This run uses the ASAP7 PDK with modified .lib files. The gates' delay, capacitance and power values were changed, so the results differ from those of the original ASAP7. The other PDK files (.lef, .gds, wire RC) are unchanged.

[src/rtl/lzc_pkg.sv]
// Shared constants and helpers for the pipelined leading-zero counter.
// Provides count-width function and default WIDTH/GROUP values.
package lzc_pkg;

  localparam int LZC_WIDTH_DEF = 32;
  localparam int LZC_GROUP_DEF = 8;

  // Count must represent 0..width inclusive.
  function automatic int lzc_cw(input int width);
    return $clog2(width) + 1;
  endfunction

endpackage

[src/rtl/lzc_group.sv]
// Combinational GROUP-bit priority encoder, MSB-first.
// Ports: d_i group bits; nz_o any bit set; lc_o leading zeros (0 if none set).
module lzc_group
  import lzc_pkg::*;
#(
  parameter int GROUP = LZC_GROUP_DEF,
  localparam int LCW = (GROUP > 1) ? $clog2(GROUP) : 1
) (
  input  logic [GROUP-1:0] d_i,
  output logic             nz_o,
  output logic [LCW-1:0]   lc_o
);

  // Scan LSB to MSB so the highest set bit is the last one to win.
  always_comb begin
    nz_o = |d_i;
    lc_o = '0;
    for (int i = 0; i < GROUP; i++) begin
      if (d_i[i]) lc_o = LCW'(GROUP - 1 - i);
    end
  end

endmodule

[src/rtl/lzc_pipe.sv]
// Two-stage pipelined leading-zero counter with valid/ready and tag passthrough.
// Ports: clk, rst (async high); in_valid/in_ready/in_data/in_tag;
// out_valid/out_ready/out_count/out_zero/out_tag; out_norm with LZC_NORM_EN.
module lzc_pipe
  import lzc_pkg::*;
#(
  parameter int WIDTH = LZC_WIDTH_DEF,
  parameter int GROUP = LZC_GROUP_DEF,
  parameter int TAG_W = 4
) (
  input  logic                     clk,
  input  logic                     rst,
  input  logic                     in_valid,
  output logic                     in_ready,
  input  logic [WIDTH-1:0]         in_data,
  input  logic [TAG_W-1:0]         in_tag,
  output logic                     out_valid,
  input  logic                     out_ready,
  output logic [lzc_cw(WIDTH)-1:0] out_count,
  output logic                     out_zero,
  output logic [TAG_W-1:0]         out_tag
`ifdef LZC_NORM_EN
  ,
  output logic [WIDTH-1:0]         out_norm
`endif
);

  localparam int CW  = lzc_cw(WIDTH);
  localparam int NG  = WIDTH / GROUP;
  localparam int LCW = (GROUP > 1) ? $clog2(GROUP) : 1;

  logic             s1_valid_q;
  logic             s2_valid_q;
  logic             en1;
  logic             en2;

  logic [NG-1:0]    nz_w;
  logic [LCW-1:0]   lc_w [NG];
  logic [NG-1:0]    v_q;
  logic [LCW-1:0]   lc_q [NG];
  logic [TAG_W-1:0] tag1_q;

  logic [CW-1:0]    cnt_d;
  logic [CW-1:0]    cnt_q;
  logic             zero_d;
  logic             zero_q;
  logic [TAG_W-1:0] tag2_q;

`ifdef LZC_NORM_EN
  logic [WIDTH-1:0] data1_q;
  logic [WIDTH-1:0] norm_d;
  logic [WIDTH-1:0] norm_q;
`endif

  assign en2      = !s2_valid_q || out_ready;
  assign en1      = !s1_valid_q || en2;
  assign in_ready = en1;

  // Group 0 is the most significant group.
  for (genvar g = 0; g < NG; g++) begin : g_grp
    lzc_group #(.GROUP(GROUP)) u_grp (
      .d_i  (in_data[WIDTH-1-g*GROUP -: GROUP]),
      .nz_o (nz_w[g]),
      .lc_o (lc_w[g])
    );
  end

  // Payload loads only on real beats, so X data on bubbles never propagates.
  always_ff @(posedge clk or posedge rst) begin
    if (rst) begin
      s1_valid_q <= 1'b0;
      v_q        <= '0;
      tag1_q     <= '0;
      for (int g = 0; g < NG; g++) lc_q[g] <= '0;
`ifdef LZC_NORM_EN
      data1_q    <= '0;
`endif
    end else if (en1) begin
      s1_valid_q <= in_valid;
      if (in_valid) begin
        v_q    <= nz_w;
        tag1_q <= in_tag;
        for (int g = 0; g < NG; g++) lc_q[g] <= lc_w[g];
`ifdef LZC_NORM_EN
        data1_q <= in_data;
`endif
      end
    end
  end

  // Lowest-index nonzero group wins; scanning downward lets it overwrite.
  always_comb begin
    cnt_d  = CW'(WIDTH);
    zero_d = 1'b1;
    for (int g = NG - 1; g >= 0; g--) begin
      if (v_q[g]) begin
        cnt_d  = CW'(g * GROUP) + CW'(lc_q[g]);
        zero_d = 1'b0;
      end
    end
  end

`ifdef LZC_NORM_EN
  always_comb begin
    norm_d = '0;
    if (!zero_d) norm_d = data1_q << cnt_d;
  end
`endif

  always_ff @(posedge clk or posedge rst) begin
    if (rst) begin
      s2_valid_q <= 1'b0;
      cnt_q      <= '0;
      zero_q     <= 1'b0;
      tag2_q     <= '0;
`ifdef LZC_NORM_EN
      norm_q     <= '0;
`endif
    end else if (en2) begin
      s2_valid_q <= s1_valid_q;
      if (s1_valid_q) begin
        cnt_q  <= cnt_d;
        zero_q <= zero_d;
        tag2_q <= tag1_q;
`ifdef LZC_NORM_EN
        norm_q <= norm_d;
`endif
      end
    end
  end

  assign out_valid = s2_valid_q;
  assign out_count = cnt_q;
  assign out_zero  = zero_q;
  assign out_tag   = tag2_q;
`ifdef LZC_NORM_EN
  assign out_norm  = norm_q;
`endif

endmodule
[config.mk]
export PLATFORM = asap7
export DESIGN_NAME = lzc_pipe
export DESIGN_NICKNAME = d
export VERILOG_FILES = /design/src/rtl/lzc_pkg.sv /design/src/rtl/lzc_group.sv /design/src/rtl/lzc_pipe.sv
export SDC_FILE = /design/constraint.sdc
export NUM_CORES = 1
export LEC_CHECK = 0
export ABC_AREA = 1
export BUFFER_PORTS_ARGS = -buffer_cell BUFx2_ASAP7_75t_R
export CORE_MARGIN = 1
export CORE_UTILIZATION = 50
export CORNER = WC
export DETAILED_ROUTE_END_ITERATION = 6
export PLACE_DENSITY = 0.72
export SYNTH_ARGS = -nofsm -noshare
export SYNTH_HDL_FRONTEND = slang
export SYNTH_SLANG_ARGS = --single-unit
export WC_NLDM_LIB_FILES = /design/modified/asap7sc7p5t_AO_RVT_SS_nldm_211120.lib /design/modified/asap7sc7p5t_INVBUF_RVT_SS_nldm_220122.lib /design/modified/asap7sc7p5t_OA_RVT_SS_nldm_211120.lib /design/modified/asap7sc7p5t_SIMPLE_RVT_SS_nldm_211120.lib /design/modified/asap7sc7p5t_SEQ_RVT_SS_nldm_220123.lib
[constraint.sdc]
# times in ps, capacitances in fF
create_clock -name clk -period 520 [get_ports clk]
set_input_delay 26 -clock clk [delete_from_list [all_inputs] [get_ports clk]]
set_output_delay 26 -clock clk [all_outputs]
set_load 10 [all_outputs]
[asap7_excerpts/config.mk]
# From asap7/config.mk (excerpt)
# The design's config.mk overrides what is set with ?=.
export DONT_USE_CELLS          = *x1p*_ASAP7* *xp*_ASAP7*
export DONT_USE_CELLS          += SDF* ICG*
export MIN_ROUTING_LAYER       ?= M2
export MIN_CLK_ROUTING_LAYER   ?= M4
export MAX_ROUTING_LAYER       ?= M7
[asap7_excerpts/tech.lef]
# From asap7/lef/asap7_tech_1x_201209.lef (excerpt)
LAYER M1
  TYPE ROUTING ;
  DIRECTION VERTICAL ;
  PITCH 0.036 ;
  WIDTH 0.018 ;
END M1
LAYER M2
  TYPE ROUTING ;
  DIRECTION HORIZONTAL ;
  WIDTH 0.018 ;
  PITCH 0.045 0.036 ;
END M2
LAYER M3
  TYPE ROUTING ;
  DIRECTION VERTICAL ;
  PITCH 0.036 ;
  WIDTH 0.018 ;
END M3
LAYER M4
  TYPE ROUTING ;
  DIRECTION HORIZONTAL ;
  PITCH 0.048 ;
  WIDTH 0.024 ;
END M4
LAYER M5
  TYPE ROUTING ;
  DIRECTION VERTICAL ;
  PITCH 0.048 ;
  WIDTH 0.024 ;
END M5
LAYER M6
  TYPE ROUTING ;
  DIRECTION HORIZONTAL ;
  PITCH 0.064 ;
  WIDTH 0.032 ;
END M6
LAYER M7
  TYPE ROUTING ;
  DIRECTION VERTICAL ;
  PITCH 0.064 ;
  WIDTH 0.032 ;
  TYPE ROUTING ;
  DIRECTION VERTICAL ;
END M7
# From asap7/lef/asap7sc7p5t_28_R_1x_220121a.lef (excerpt)
SITE asap7sc7p5t
  CLASS CORE ;
  SIZE 0.054 BY 0.270 ;
END asap7sc7p5t
[asap7_excerpts/setRC.tcl]
# From asap7/setRC.tcl (excerpt)
# Resistance in kohm and capacitance in fF, per um of wire. Final timing uses extracted values instead.
set_layer_rc -layer M2 -resistance 4.62311E-02 -capacitance 1.84542E-01
set_layer_rc -layer M3 -resistance 3.63251E-02 -capacitance 1.53955E-01
set_layer_rc -layer M4 -resistance 2.03083E-02 -capacitance 1.89434E-01
set_layer_rc -layer M5 -resistance 1.93005E-02 -capacitance 1.71593E-01
set_layer_rc -layer M6 -resistance 1.18619E-02 -capacitance 1.76146E-01
set_layer_rc -layer M7 -resistance 1.25311E-02 -capacitance 1.47030E-01
set_wire_rc -signal -resistance 3.23151E-02 -capacitance 1.73323E-01
set_wire_rc -clock -resistance 5.13971E-02 -capacitance 1.44549E-01
[asap7_excerpts/modified/cells.lib]
/* Modified .lib (not the original ASAP7 values) */
/* Excerpt of the modified library that the flow read. Cells: for some kinds of gate, the type with
   the most instances after synthesis (run 1). Some cells of the worst setup path after layout (run
   1) are included. Delay tables are given for some arcs of that path, cut to the rows and columns
   near its slews and loads. Further tables are examples, with their first few index points only.
   Units and nominal conditions, the same in each file, are given once. Other cells, attributes and
   tables are omitted. */
/* /design/modified/asap7sc7p5t_AO_RVT_SS_nldm_211120.lib (modified) */
library (asap7sc7p5t_AO_RVT_SS_nldm_211120) {
  delay_model : table_lookup;
  capacitive_load_unit (1,ff);
  leakage_power_unit : "1pW";
  time_unit : "1ps";
  voltage_unit : "1V";
  nom_voltage : 0.63;
  lu_table_template (delay_template_7x7_x1) {
    variable_1 : input_net_transition;
    variable_2 : total_output_net_capacitance;
  }
  power_lut_template (power_template_7x7_x1) {
    variable_1 : input_transition_time;
    variable_2 : total_output_net_capacitance;
  }
  cell (AO21x1_ASAP7_75t_R) {
    area : 0.08748;
    leakage_power () {
      value : 1180.72;
    }
    pin (Y) {
      direction : output;
      function : "(A1 * A2) + (B)";
      max_capacitance : 46.08;
      timing () {
        related_pin : "A1";
        timing_sense : positive_unate;
        timing_type : combinational;
        cell_rise (delay_template_7x7_x1) {
          index_1 ("5, 10, 20");
          index_2 ("0.72, 1.44");
          values ( \
            "18.8884, 22.9077", \
            "19.855, 23.8767", \
            "21.7245, 25.7199" \
          );
        }
      }
      internal_power () {
        related_pin : "B";
        when : "(!A1 * !A2)";
        rise_power (power_template_7x7_x1) {
          index_1 ("5, 10, 20");
          index_2 ("0.72, 1.44");
          values ( \
            "0.0916498, 0.0946564", \
            "0.088995, 0.0921179", \
            "0.0841139, 0.086877" \
          );
        }
      }
    }
    pin (A1) {
      direction : input;
      capacitance : 0.391025;
      rise_capacitance : 0.391025;
      fall_capacitance : 0.385366;
    }
    pin (A2) {
      direction : input;
      capacitance : 0.401472;
      rise_capacitance : 0.401291;
      fall_capacitance : 0.401472;
    }
    pin (B) {
      direction : input;
      capacitance : 0.402147;
      rise_capacitance : 0.399259;
      fall_capacitance : 0.402147;
    }
  }
}
/* /design/modified/asap7sc7p5t_INVBUF_RVT_SS_nldm_220122.lib (modified) */
library (asap7sc7p5t_INVBUF_RVT_SS_nldm_211120) {
  lu_table_template (delay_template_7x7_x1) {
    variable_1 : input_net_transition;
    variable_2 : total_output_net_capacitance;
  }
  power_lut_template (power_template_7x7_x1) {
    variable_1 : input_transition_time;
    variable_2 : total_output_net_capacitance;
  }
  cell (BUFx2_ASAP7_75t_R) {
    area : 0.0729;
    pin (Y) {
      direction : output;
      function : "A";
      max_capacitance : 92.16;
      timing () {
        related_pin : "A";
        timing_sense : positive_unate;
        timing_type : combinational;
        cell_fall (delay_template_7x7_x1) {
          index_1 ("20, 40");
          index_2 ("5.76, 11.52, 23.04");
          values ( \
            "64.6202, 85.2131, 125.151", \
            "74.5703, 94.9496, 134.794" \
          );
        }
      }
    }
    pin (A) {
      direction : input;
      capacitance : 0.400135;
      rise_capacitance : 0.400135;
      fall_capacitance : 0.400036;
    }
  }
  cell (BUFx3_ASAP7_75t_R) {
    area : 0.08748;
    leakage_power () {
      value : 2489.39;
    }
    pin (Y) {
      direction : output;
      function : "A";
      max_capacitance : 92.16;
    }
    pin (A) {
      direction : input;
      capacitance : 0.464289;
      rise_capacitance : 0.464248;
      fall_capacitance : 0.464289;
    }
  }
  cell (INVx1_ASAP7_75t_R) {
    area : 0.04374;
    leakage_power () {
      value : 1110.24;
    }
    pin (Y) {
      direction : output;
      function : "!A";
      max_capacitance : 46.08;
      timing () {
        related_pin : "A";
        timing_sense : negative_unate;
        timing_type : combinational;
        cell_rise (delay_template_7x7_x1) {
          index_1 ("5, 10, 20");
          index_2 ("0.72, 1.44");
          values ( \
            "13.9104, 20.4726", \
            "16.3877, 22.9951", \
            "21.294, 28.0403" \
          );
        }
      }
      internal_power () {
        related_pin : "A";
        rise_power (power_template_7x7_x1) {
          index_1 ("5, 10, 20");
          index_2 ("0.72, 1.44, 2.88");
          values ( \
            "0.114095, 0.115857, 0.117109", \
            "0.110834, 0.113344, 0.11482", \
            "0.107097, 0.108832, 0.110682" \
          );
        }
      }
    }
    pin (A) {
      direction : input;
      capacitance : 0.54404;
      rise_capacitance : 0.54404;
      fall_capacitance : 0.543425;
    }
  }
}
/* /design/modified/asap7sc7p5t_OA_RVT_SS_nldm_211120.lib (modified) */
library (asap7sc7p5t_OA_RVT_SS_nldm_211120) {
  lu_table_template (delay_template_7x7_x1) {
    variable_1 : input_net_transition;
    variable_2 : total_output_net_capacitance;
  }
  cell (OAI21x1_ASAP7_75t_R) {
    area : 0.11664;
    leakage_power () {
      value : 1928.3;
    }
    pin (Y) {
      direction : output;
      function : "(!A1 * !A2) + (!B)";
      max_capacitance : 46.08;
      timing () {
        related_pin : "A1";
        timing_sense : negative_unate;
        timing_type : combinational;
        cell_rise (delay_template_7x7_x1) {
          index_1 ("5, 10");
          index_2 ("0.72, 1.44");
          values ( \
            "21.0058, 27.5057", \
            "22.9668, 29.4359" \
          );
        }
      }
    }
    pin (A1) {
      direction : input;
      capacitance : 0.904851;
      rise_capacitance : 0.904851;
      fall_capacitance : 0.896262;
    }
    pin (A2) {
      direction : input;
      capacitance : 0.769443;
      rise_capacitance : 0.769443;
      fall_capacitance : 0.767799;
    }
    pin (B) {
      direction : input;
      capacitance : 1.02745;
      rise_capacitance : 1.02664;
      fall_capacitance : 1.02745;
    }
  }
}
/* /design/modified/asap7sc7p5t_SIMPLE_RVT_SS_nldm_211120.lib (modified) */
library (asap7sc7p5t_SIMPLE_RVT_SS_nldm_211120) {
  lu_table_template (delay_template_7x7_x1) {
    variable_1 : input_net_transition;
    variable_2 : total_output_net_capacitance;
  }
  cell (AND3x1_ASAP7_75t_R) {
    area : 0.08748;
    leakage_power () {
      value : 2427.56;
    }
    pin (Y) {
      direction : output;
      function : "(A * B * C)";
      max_capacitance : 46.08;
      timing () {
        related_pin : "A";
        timing_sense : positive_unate;
        timing_type : combinational;
        cell_rise (delay_template_7x7_x1) {
          index_1 ("5, 10, 20");
          index_2 ("0.72, 1.44");
          values ( \
            "26.8613, 31.7477", \
            "27.8752, 32.7329", \
            "30.1994, 35.0713" \
          );
        }
      }
    }
    pin (A) {
      direction : input;
      capacitance : 0.499288;
      rise_capacitance : 0.497812;
      fall_capacitance : 0.499288;
    }
    pin (B) {
      direction : input;
      capacitance : 0.465131;
      rise_capacitance : 0.465131;
      fall_capacitance : 0.456805;
    }
    pin (C) {
      direction : input;
      capacitance : 0.464412;
      rise_capacitance : 0.464412;
      fall_capacitance : 0.454478;
    }
  }
  cell (NAND2x1_ASAP7_75t_R) {
    area : 0.08748;
    leakage_power () {
      value : 1407.46;
    }
    pin (Y) {
      direction : output;
      function : "(!A) + (!B)";
      max_capacitance : 46.08;
      timing () {
        related_pin : "A";
        timing_sense : negative_unate;
        timing_type : combinational;
        cell_rise (delay_template_7x7_x1) {
          index_1 ("5, 10");
          index_2 ("0.72, 1.44");
          values ( \
            "20.6818, 27.2397", \
            "22.9535, 29.5678" \
          );
        }
      }
    }
    pin (A) {
      direction : input;
      capacitance : 0.665927;
      rise_capacitance : 0.665927;
      fall_capacitance : 0.642542;
    }
    pin (B) {
      direction : input;
      capacitance : 0.6656;
      rise_capacitance : 0.665533;
      fall_capacitance : 0.6656;
    }
  }
  cell (NOR2x1_ASAP7_75t_R) {
    area : 0.08748;
    leakage_power () {
      value : 1880.02;
    }
    pin (Y) {
      direction : output;
      function : "(!A * !B)";
      max_capacitance : 46.08;
      timing () {
        related_pin : "A";
        timing_sense : negative_unate;
        timing_type : combinational;
        cell_rise (delay_template_7x7_x1) {
          index_1 ("5, 10, 20");
          index_2 ("0.72, 1.44");
          values ( \
            "13.108, 17.4791", \
            "14.6422, 19.0457", \
            "17.2981, 21.7345" \
          );
        }
      }
    }
    pin (A) {
      direction : input;
      capacitance : 0.695752;
      rise_capacitance : 0.675688;
      fall_capacitance : 0.695752;
    }
    pin (B) {
      direction : input;
      capacitance : 0.707184;
      rise_capacitance : 0.707184;
      fall_capacitance : 0.705909;
    }
  }
  cell (OR3x1_ASAP7_75t_R) {
    area : 0.08748;
    leakage_power () {
      value : 1574.28;
    }
    pin (Y) {
      direction : output;
      function : "(A) + (B) + (C)";
      max_capacitance : 46.08;
      timing () {
        related_pin : "B";
        timing_sense : positive_unate;
        timing_type : combinational;
        cell_fall (delay_template_7x7_x1) {
          index_1 ("40, 80");
          index_2 ("1.44, 2.88, 5.76");
          values ( \
            "43.8501, 50.9522, 63.2165", \
            "49.9497, 57.3061, 69.6717" \
          );
        }
      }
    }
    pin (A) {
      direction : input;
      capacitance : 0.439343;
      rise_capacitance : 0.439343;
      fall_capacitance : 0.438751;
    }
    pin (B) {
      direction : input;
      capacitance : 0.408722;
      rise_capacitance : 0.403447;
      fall_capacitance : 0.408722;
    }
    pin (C) {
      direction : input;
      capacitance : 0.409139;
      rise_capacitance : 0.401992;
      fall_capacitance : 0.409139;
    }
  }
  cell (TIEHIx1_ASAP7_75t_R) {
    area : 0.04374;
    leakage_power () {
      value : 1.56864;
    }
    pin (H) {
      direction : output;
      function : "1";
    }
  }
}
/* /design/modified/asap7sc7p5t_SEQ_RVT_SS_nldm_220123.lib (modified) */
library (asap7sc7p5t_SEQ_RVT_SS_nldm_220123) {
  lu_table_template (delay_template_7x7) {
    variable_1 : input_net_transition;
    variable_2 : total_output_net_capacitance;
  }
  power_lut_template (passive_power_template_7x1) {
    variable_1 : input_transition_time;
  }
  cell (DFFASRHQNx1_ASAP7_75t_R) {
    area : 0.37908;
    leakage_power () {
      value : 4965.44;
    }
    pin (QN) {
      direction : output;
      function : "IQN";
      max_capacitance : 46.08;
      timing () {
        related_pin : "CLK";
        timing_sense : non_unate;
        timing_type : rising_edge;
        cell_fall (delay_template_7x7) {
          index_1 ("40, 80, 160");
          index_2 ("2.88, 5.76");
          values ( \
            "116.347, 136.878", \
            "127.4, 147.952", \
            "143.06, 163.615" \
          );
        }
      }
    }
    pin (CLK) {
      direction : input;
      capacitance : 0.399263;
      rise_capacitance : 0.399263;
      fall_capacitance : 0.398724;
      internal_power () {
        when : "(!D * !RESETN * !SETN * !QN)";
        rise_power (passive_power_template_7x1) {
          index_1 ("5, 10, 20");
          values ( \
            "0.222881, 0.221231, 0.218616" \
          );
        }
      }
    }
    pin (D) {
      direction : input;
      capacitance : 0.485586;
      rise_capacitance : 0.485586;
      fall_capacitance : 0.479958;
    }
    pin (RESETN) {
      direction : input;
      capacitance : 0.647703;
      rise_capacitance : 0.647703;
      fall_capacitance : 0.644981;
    }
    pin (SETN) {
      direction : input;
      capacitance : 0.944297;
      rise_capacitance : 0.944297;
      fall_capacitance : 0.943828;
    }
    ff (IQN,IQNN) {
      clear : "!SETN";
      clocked_on : "CLK";
      next_state : "!D";
      preset : "!RESETN";
    }
  }
}
(results with the modified .lib)
Use of the excerpt's cells after synthesis (run 1)
Instances and area: INVx1 (count 57, total area 2.493 um2); DFFASRHQNx1 (count 32, total area 12.131 um2); AO21x1 (count 25, total area 2.187 um2); NOR2x1 (count 22, total area 1.925 um2); AND3x1 (count 13, total area 1.137 um2); OAI21x1 (count 11, total area 1.283 um2); BUFx3 (count 9, total area 0.787 um2); NAND2x1 (count 8, total area 0.700 um2); BUFx2 (count 8, total area 0.583 um2); OR3x1 (count 4, total area 0.350 um2); TIEHIx1 (count 1, total area 0.044 um2); other types (11) (count 45, total area 6.022 um2); total (count 235, total area 29.641 um2).

Worst setup path after layout (run 1), arc by arc
Loads are pin plus wire capacitance. Wire resistance can move a delay away from a plain table lookup.

Kind: reg-to-output. Clock arrival at the launching flip-flop: 104.0 ps.

Arcs: DFFASRHQNx1 (arc CLK->QN, edges rise->fall, wire delay to the input 0.0 ps, input slew 58.9 ps, load 4.21 fF, cell delay 131.0 ps); OR3x1 (arc B->Y, edges fall->fall, wire delay to the input 0.1 ps, input slew 75.2 ps, load 3.46 fF, cell delay 58.9 ps); BUFx2 (arc A->Y, edges fall->fall, wire delay to the input 0.3 ps, input slew 38.0 ps, load 10.20 fF, cell delay 88.7 ps).

Arrival time: 383.9 ps. Required time: 494.0 ps. Setup slack: 110.1 ps.

(results with the modified .lib)
==> metrics, run 1 <==
outcome=completed; CTS tree=done; area of the multi-input gates=around 12 um2; Final ANT Viol Nets=0; RSZ-0062 raised after global routing=false; final WL=between 500 and 600 um; most instantiated cells after synthesis=57 x INVx1, 32 x DFFASRHQNx1, 25 x AO21x1; I/O Buffers=52; root buf cell=BUFx2; antenna fix cells=0; Adder-Cell Fraction of Synth Area=0; CP Launch Point=s1_valid_q; Critical R2R Launch=s1_valid_q; critical path class=flop to output pin; DRT iter0 DRCs=between 50 and 60; Total GRT Usage=0.0700; largest net degree at the start of global routing=33; IO Count=53; post-synthesis compound-gate area fraction=0.246; CTS sink count=32; Reg2Reg Depth=6; Yosys reg bits=32; # rows=28; worst vdd ir=860 uV; setup TNS=0 ps; Avg WL per Cell=1.22 um; Pre-Repair DR Iteration Count=2; Leak=393 nW; Final Hold Vio Count=0; count of final setup violators=0; P_int=0.0000843 W; Non-Filler Instances=414; most area-consuming cells after synthesis=DFFASRHQNx1 41%, INVx1 8.4%, AO21x1 7.4%; CP arrival=384 ps; gpl congestion=approximately 0.53; CP Max Fanout=5; switching share of total power=0.352; Flop pwr share=0.429; Mean Syn Cell Area=0.126 um2; Sw Pwr=approximately 0.000046 W; most common cell in the synthesized netlist=INVx1; starting density of the core=0.511; CP endpoint=in_ready; vias in the first global route=~2.2k; gr ovfl total=0; worst min-delay path class=primary input to flop; Placeable Area=between 50 and 60 um2; Async SR Flop Fraction=1.00; r2r setup slk=139 ps; Max Clk Rate=2440 MHz; Ys Warns=1; register area=12.1 um2; WHS=8.22 ps; ys flop type=DFFASRHQNx1; Overall Power=0.000131 W; fin nets=~400; final slew viol count=0; worst hold start=in_data[6]; CP Launch Type=flop; crit path capture type=output pin; vias per cell=5.37; die area=94.1 um2; Logic pwr share=0.369; worst slew pin tran=264 ps; Req. time, crit path=494 ps; cell area power density=3410 nW/um2; dpl cells=350; XOR/XNOR Fraction of Synth Area=0; fraction of layout instances using a drive strength above 1=0.366; die width=9.70 um; sequential-to-total area share from yosys stat=0.409; TritonCTS Buffers=5; Clock Latency Late Sink=approximately 100 ps; die height=9.70 um; area share of the largest cell type after synthesis=0.409; vias=2,223; Final period util=0.788; Cells after Synth=235; Mapped Area=around 30 um2; Unique masters post-synth=22; maxcap violations=0; fill count=330; drt drc=0; slew margin rel.=0.176; simple-gate share of the synthesized area=0.156; area added between synthesis and finish=29.4%; Max Buffers Root-to-Sink=2; H-tree levels=2; first-pass GRT wire length=approximately 900 um; Worst-path clk slew=59 ps; # Post-CTS Setup Buffers=0; post-synth top area cell=DFFASRHQNx1; largest family of logic cells by synthesized area=compound AO/OA/AOI/OAI gates; HPWL after DPL=378 um; Crit Reg-Reg Endpoint=lc_q[0]; worst clock skew=8.57 ps; fin util=0.661; Tmin final=just over 400 ps; clock network power share=0.202
==> power groups by stage <==
| stage | registers [W] | clock network [W] | logic (W) |
|---|---|---|---|
| final | 0.0000561 | 0.0000264 | 0.0000482 |
| after global routing | 0.0000565 | 0.0000280 | 0.0000507 |
| after CTS | 0.0000562 | 0.0000266 | 0.0000482 |
| after detailed placement | 0.0000576 | 0 | 0.0000423 |
| after global placement | 0.0000575 | 0 | 0.0000420 |
| after floorplan | 0.0000571 | 0 | 0.0000401 |
==> critical path, stage by stage (launching register included) <==
cell and delay (ps):
DFFASRHQNx1 131, OR3x1 59, BUFx2 89
==> metrics by stage <==
stage / cell area (um2) / setup WS [ps]
after global routing: 38.3 / 95.0
after CTS: 38.3 / 107
after detailed placement: 33.7 / 183
after global placement: 33.7 / 187
after floorplan: 31.0 / 151
final: 38.3 / 110
==> logic make-up after synthesis <==
| logic type | count (synthesis) |
|---|---|
| buffers and inverters | 84 |
| AOI/OAI and AO/OA | 67 |
| and+or+nand+nor | 51 |
| DFF | 32 |
| other | 1 |
==> how the worst min path moves through the flow <==
stage                      to  slack, ps  cells after the start
floorplan           out_valid         23                      1
global placement    tag1_q[0]         65                      2
detailed placement  tag1_q[1]         65                      2
CTS                   lc_q[2]          6                      5
global route          lc_q[2]          4                      5
finish                lc_q[2]          8                      5
==> registers in the layout, indices dropped and copies added, names as in the netlist <==
name        flops
lc_q           12
out_count       6
out_tag         4
tag1_q          4
v_q             4
out_valid       1
s1_valid_q      1
==> area by class of cell <==
class | count | area share
clock buffer | 6 | 0.0114
clock inverter | 1 | 0.00152
inverter | 59 | 0.0692
multi-input combinational | 118 | 0.311
sequential | 32 | 0.316
tap | 56 | 0.0426
tie | 32 | 0.0365
timing repair buffer | 110 | 0.211
==> per-layer routing <==
layer,up-vias,routed length [um],global-route usage
M7,-,0,0
M6,0,0,0
M5,0,24,0.0290
M4,22,44,0.0261
M3,99,240,0.139
M2,1171,195,0.149
M1,931,-,-
==> repair_timing <==
item,CTS,global route
resized for setup,0,0
hold endpoints to repair,32,0
hold buffers,57,0
endpoints found under the setup margin,0,0
==> placed cells by master (no fill, tap or decap), drive strengths merged <==
master | netlist | final
NAND2 | 9 | 9
OA21 | 7 | 7
AOI22 | 7 | 7
NOR2 | 24 | 24
DFFASRHQN | 32 | 32
AO22 | 8 | 8
INV | 59 | 60
AO21 | 25 | 25
OR3 | 4 | 4
AND2 | 1 | 1
TIEHI | 1 | 32
AOI21 | 9 | 9
AND3 | 13 | 13
BUF | 25 | 116
OAI21 | 11 | 11
Note: power is estimated with default switching activity, not from simulation.
==> run 2: changes to the inputs <==
- PLACE_DENSITY: 0.72 -> 0.75
- clock period: 520 -> 354 ps (I/O delays scaled with it)
(results with the modified .lib)
==> run 2 against run 1 <==
Effect of this change: the run now ends with negative setup slack unresolved; global-route usage grew 0.83 points; combinational power up 69%; worst setup slack lost 140 ps; utilization is 5.6 points higher; final cell count increased by 7.7%; via count rose by 8.7%; die area did not move; routed wire length is 17% higher; count of clock-buffer cells in the layout did not move; register-to-register slack got worse by 130 ps; critical path type unchanged; highest routed layer unchanged.
==> metrics, run 2 (synthesized netlist as in run 1, its figures left out) <==
critical path class=flop to output pin; Max Buffers Root-to-Sink=2; fraction of layout instances using a drive strength above 1=0.423; register area=approximately 12 um2; final slew viol count=0; Req. time, crit path=336 ps; fill count=around 320; TritonCTS Buffers=5; vias per cell=5.42; Leak=447 nW; vias=2,417; antenna fix cells=0; first-pass GRT wire length=978 um; maxcap violations=0; largest net degree at the start of global routing=33; commonest non-fill, non-tap cell in the layout=BUFx2; final WL=about 590 um; gr ovfl total=0; Final WS setup=-30.2 ps; Biggest register=lc_q; crit path capture type=output pin; dpl cell area=34.0 um2; DRT iter0 DRCs=46; vias in the first global route=2,408; dpl cells=352; cell area power density=4990 nW/um2; H-tree levels=2; die width=9.70 um; worst vdd ir=1320 uV; RSZ-0062 raised after global routing=true; IO Count=53; r2r setup slk=11 ps; die area=94.1 um2; failing checks=negative setup slack; fin area=41.6 um2; Overall Power=0.000208 W; Final Hold Vio Count=0; Pre-Repair DR Iteration Count=3; gpl congestion=0.529; Tmin final=384 ps; worst clock skew=just under 10 ps; max reg flops=12; CP arrival=366 ps; Final ANT Viol Nets=0; # rows=28; root buf cell=BUFx2; HPWL after DPL=395 um; Placeable Area=58.0 um2; area of the multi-input gates=11.9 um2; die height=9.70 um; worst slew pin tran=275 ps; worst min-delay path class=primary input to flop; Clock Latency Late Sink=107 ps; starting density of the core=0.511; CP Max Fanout=2; Worst-path clk slew=62 ps; Max Clk Rate=2600 MHz; Non-Filler Instances=about 450; Final period util=1.09; CTS tree=done; fin util=0.718; area added between synthesis and finish=40.3%; slew margin rel.=0.140; Avg WL per Cell=1.32 um; count of final setup violators=1; fin nets=roughly 430; CTS sink count=32; setup TNS=-30.2 ps; CP Launch Type=flop; most used cells in the layout excluding fill and tap cells=124 x BUFx2, 54 x INVx1, 32 x DFFASRHQNx1, 32 x TIEHIx1, 25 x AO21x1; outcome=complete, but fails checks; drt drc=0; I/O Buffers=52; Total GRT Usage=0.0783
## run 2: worst max-delay path, cell delays in order, from the launching register on
cell and delay (ps):
DFFASRHQNx1 111, BUFx6f 52, OR3x1 43, BUFx6f 55
## run 2: power by group
part,internal [W],switching [W]
Clock,0.0000179,0.0000259
Sequential,0.0000776,0.00000473
Combinational,0.0000394,0.0000418
## run 2: cell type report
class	count	share of cell area
sequential	32	0.292
multi-input combinational	118	0.287
timing repair buffer	140	0.267
inverter	59	0.0652
tap	56	0.0393
tie	32	0.0336
clock buffer	6	0.0116
clock inverter	2	0.00280
timing repair inverter	1	0.00210
## run 2: final timing paths
| check | start | endpoint | cells after the start |
|---|---|---|---|
| max in group asynchronous | rst | out_valid | 3 |
| worst max-delay path | s1_valid_q | in_ready | 3 |
| worst min-delay path | in_data[3] | lc_q[2] | 5 |
| min in group asynchronous | rst | out_tag[1] | 3 |
| worst max register to register | s1_valid_q | lc_q[1] | 7 |
| worst min register to register | out_count[1] | out_count[1] | 1 |
## run 2: repair_timing
item,4_1_cts,5_1_grt
endpoints found under the setup margin,5,17
setup buffers,3,2
hold buffers,74,6
pin swaps,1,2
resized for setup,10,13
gates cloned,0,2
hold endpoints to repair,56,5
## run 2: layer usage
layer	wire, um	GRT usage	vias up	part of all wire
M1	-	-	994	-
M2	211	0.156	1266	0.36
M3	298	0.166	137	0.51
M4	55	0.0291	20	0.093
M5	23	0.0299	0	0.039
M6	0	0	0	0
M7	0	0	-	0
## run 2: through the flow
step | setup WS, ps | hold WS (ps)
after global routing | -44.1 | 0.00458
final | -30.2 | 3.79
after detailed placement | 22.0 | 57.0
after floorplan | 10.8 | 14.3
after CTS | -32.5 | 0.0752
after global placement | 31.9 | 56.4
==> run 3: changes to the inputs <==
- ABC_AREA: 1 -> not set
- CORE_UTILIZATION: 50 -> 49
- PLACE_DENSITY: 0.75 -> 0.74
- REMOVE_ABC_BUFFERS: not set -> 1
(results with the modified .lib)
==> run 3 against run 2 <==
Effect of this change: the flow now finishes without violations; final cell count decreased by 13%; register-to-register slack worse by 6 ps; global-route usage shrank 0.38 points; via count is 8.6% lower; sequential cell count unchanged; worst hold slack improved by 1.1 ps; worst setup slack gained 35 ps; synthesized area decreased by 10%; non-clock buffer count shrank 36; die area fell by 6.6%; combinational power down 3.1%; critical path depth increased by 1.
==> metrics, run 3 <==
HPWL after DPL=365 um; CP Max Fanout=12; # rows=27; die width=9.38 um; IO Count=53; dpl cell area=32.7 um2; Unique masters post-synth=21; DRT iter0 DRCs=53; antenna fix cells=0; maxcap violations=0; TritonCTS Buffers=5; worst clock skew=approximately 11 ps; Worst-path clk slew=63 ps; post-synthesis compound-gate area fraction=0.241; crit path cell chain=OR3x2 > NAND2x2 > AO221x1 > OA21x2; CTS sink count=32; Max Buffers Root-to-Sink=2; most instantiated cells after synthesis=45 x INVx1, 32 x DFFASRHQNx1, 22 x OA21x2; count of final setup violators=0; vias in the first global route=2,128; fill count=284; worst vdd ir=1830 uV; starting density of the core=0.498; fraction of layout instances using a drive strength above 1=0.474; Max Clk Rate=2870 MHz; gpl congestion=0.512; fin area=37.8 um2; Adder-Cell Fraction of Synth Area=0; die height=9.38 um; Cells after Synth=200; gr ovfl total=0; largest family of logic cells by synthesized area=compound AO/OA/AOI/OAI gates; Async SR Flop Fraction=1.00; setup TNS=0 ps; CP arrival=424 ps; Ys Warns=1; Mean Syn Cell Area=0.133 um2; WHS=between 4 and 5 ps; most common cell in the synthesized netlist=INVx1; Final period util=0.986; most area-consuming cells after synthesis=DFFASRHQNx1 46%, OA21x2 8.4%, INVx1 7.4%; vias=2,208; CP peak stage delay=108 ps; CP Buf/Inv Count=0; fin nets=between 300 and 400; Total GRT Usage=0.0745; I/O Buffers=52; CTS tree=done; Pre-Repair DR Iteration Count=5; Yosys reg bits=32; vias per cell=~5.7; drt drc=0; first-pass GRT wire length=approximately 860 um; Avg WL per Cell=1.40 um; Final Hold Vio Count=0; post-synth top area cell=DFFASRHQNx1; max reg flops=12; simple-gate share of the synthesized area=0.188; CP Launch Type=flop; ys flop type=DFFASRHQNx1; Tmin final=349 ps; H-tree levels=2; final WL=540 um; commonest non-fill, non-tap cell in the layout=BUFx2; final slew viol count=0; Req. time, crit path=429 ps; sequential-to-total area share from yosys stat=0.455; Mapped Area=26.7 um2; area added between synthesis and finish=41.7%; slew margin rel.=0.479; Clock Latency Late Sink=roughly 110 ps; Worst path slowest cell=DFFASRHQNx1; crit path capture type=flop; worst min-delay path class=primary input to flop; die area=87.9 um2; Final ANT Viol Nets=0; register area=12.1 um2; area of the multi-input gates=11.6 um2; worst slew pin tran=167 ps; area share of the largest cell type after synthesis=0.455; XOR/XNOR Fraction of Synth Area=0; RSZ-0062 raised after global routing=true; critical path class=flop to flop; root buf cell=BUFx2; outcome=completed; Biggest register=lc_q; Placeable Area=approximately 54 um2; Leak=408 nW; largest net degree at the start of global routing=25; cell area power density=5590 nW/um2; CP delay by family, top=simple AND/OR/NAND/NOR gates; most used cells in the layout excluding fill and tap cells=96 x BUFx2, 43 x INVx1, 32 x DFFASRHQNx1, 32 x TIEHIx1, 22 x OA21x2
-- run 3: layout make-up --
| type | instances | area share |
|---|---|---|
| clock buffer | 8 | 0.0166 |
| inverter | 45 | 0.0536 |
| multi-input combinational | 112 | 0.308 |
| sequential | 32 | 0.321 |
| tap | 54 | 0.0417 |
| tie | 32 | 0.0371 |
| timing repair buffer | 104 | 0.222 |
-- run 3: worst reg2reg max path: cells and delay by family, from the launching register on --
kind | cells | stage delay [ps]
AOI/OAI and AO/OA | 2 | 83
DFF | 1 | 108
and+or+nand+nor | 2 | 129
-- run 3: report_power, final --
group / internal [W] / switching [W]
clock network: 0.0000209 / 0.0000243
registers: 0.0000817 / 0.00000494
logic: 0.0000403 / 0.0000385
total: 0.000143 / 0.0000677
-- run 3: metal layers --
| layer | up-vias | GRT usage | wire, um |
|---|---|---|---|
| M3 | 118 | 0.148 | 271 |
| M1 | 899 | - | - |
| M6 | 0 | 0 | 0 |
| M4 | 35 | 0.0235 | 45 |
| M5 | 0 | 0.0333 | 29 |
| M2 | 1156 | 0.160 | 194 |
| M7 | - | 0 | 0 |
-- run 3: kinds of logic after synthesis --
kind of cell / count (synthesis)
AOI/OAI and AO/OA: 57
buffers and inverters: 56
DFF: 32
other: 1
and+or+nand+nor: 54
-- run 3: worst paths after layout --
path	start	to	slack [ps]	cells past startpoint
min reg2reg	out_count[0]	out_count[0]	74	1
max	s1_valid_q	lc_q[0]	5	4
max reg2reg	s1_valid_q	lc_q[0]	5	4
max in group asynchronous	rst	lc_q[11]	174	5
min	in_data[25]	lc_q[9]	5	5
min in group asynchronous	rst	out_tag[0]	34	4
-- run 3: metrics by stage --
stage | setup WS, ps | utilization | power [W] | std cells
floorplan | -66.8 | - | 0.000139 | 220
global placement | -1.57 | 0.611 | 0.000156 | 329
detailed placement | -6.12 | 0.611 | 0.000156 | 329
CTS | -17.0 | 0.685 | 0.000206 | 380
global route | -9.28 | 0.706 | 0.000218 | 387
finish | 5.07 | 0.706 | 0.000211 | 387
-- run 3: timing repair --
item | 4_1_cts | 5_1_grt
pin swaps | 5 | 2
hold buffers | 43 | 5
gates cloned | 0 | 1
endpoints found under the setup margin | 15 | 25
gates resized for setup | 6 | 17
endpoints found under the hold margin | 42 | 5
setup buffers | 0 | 1
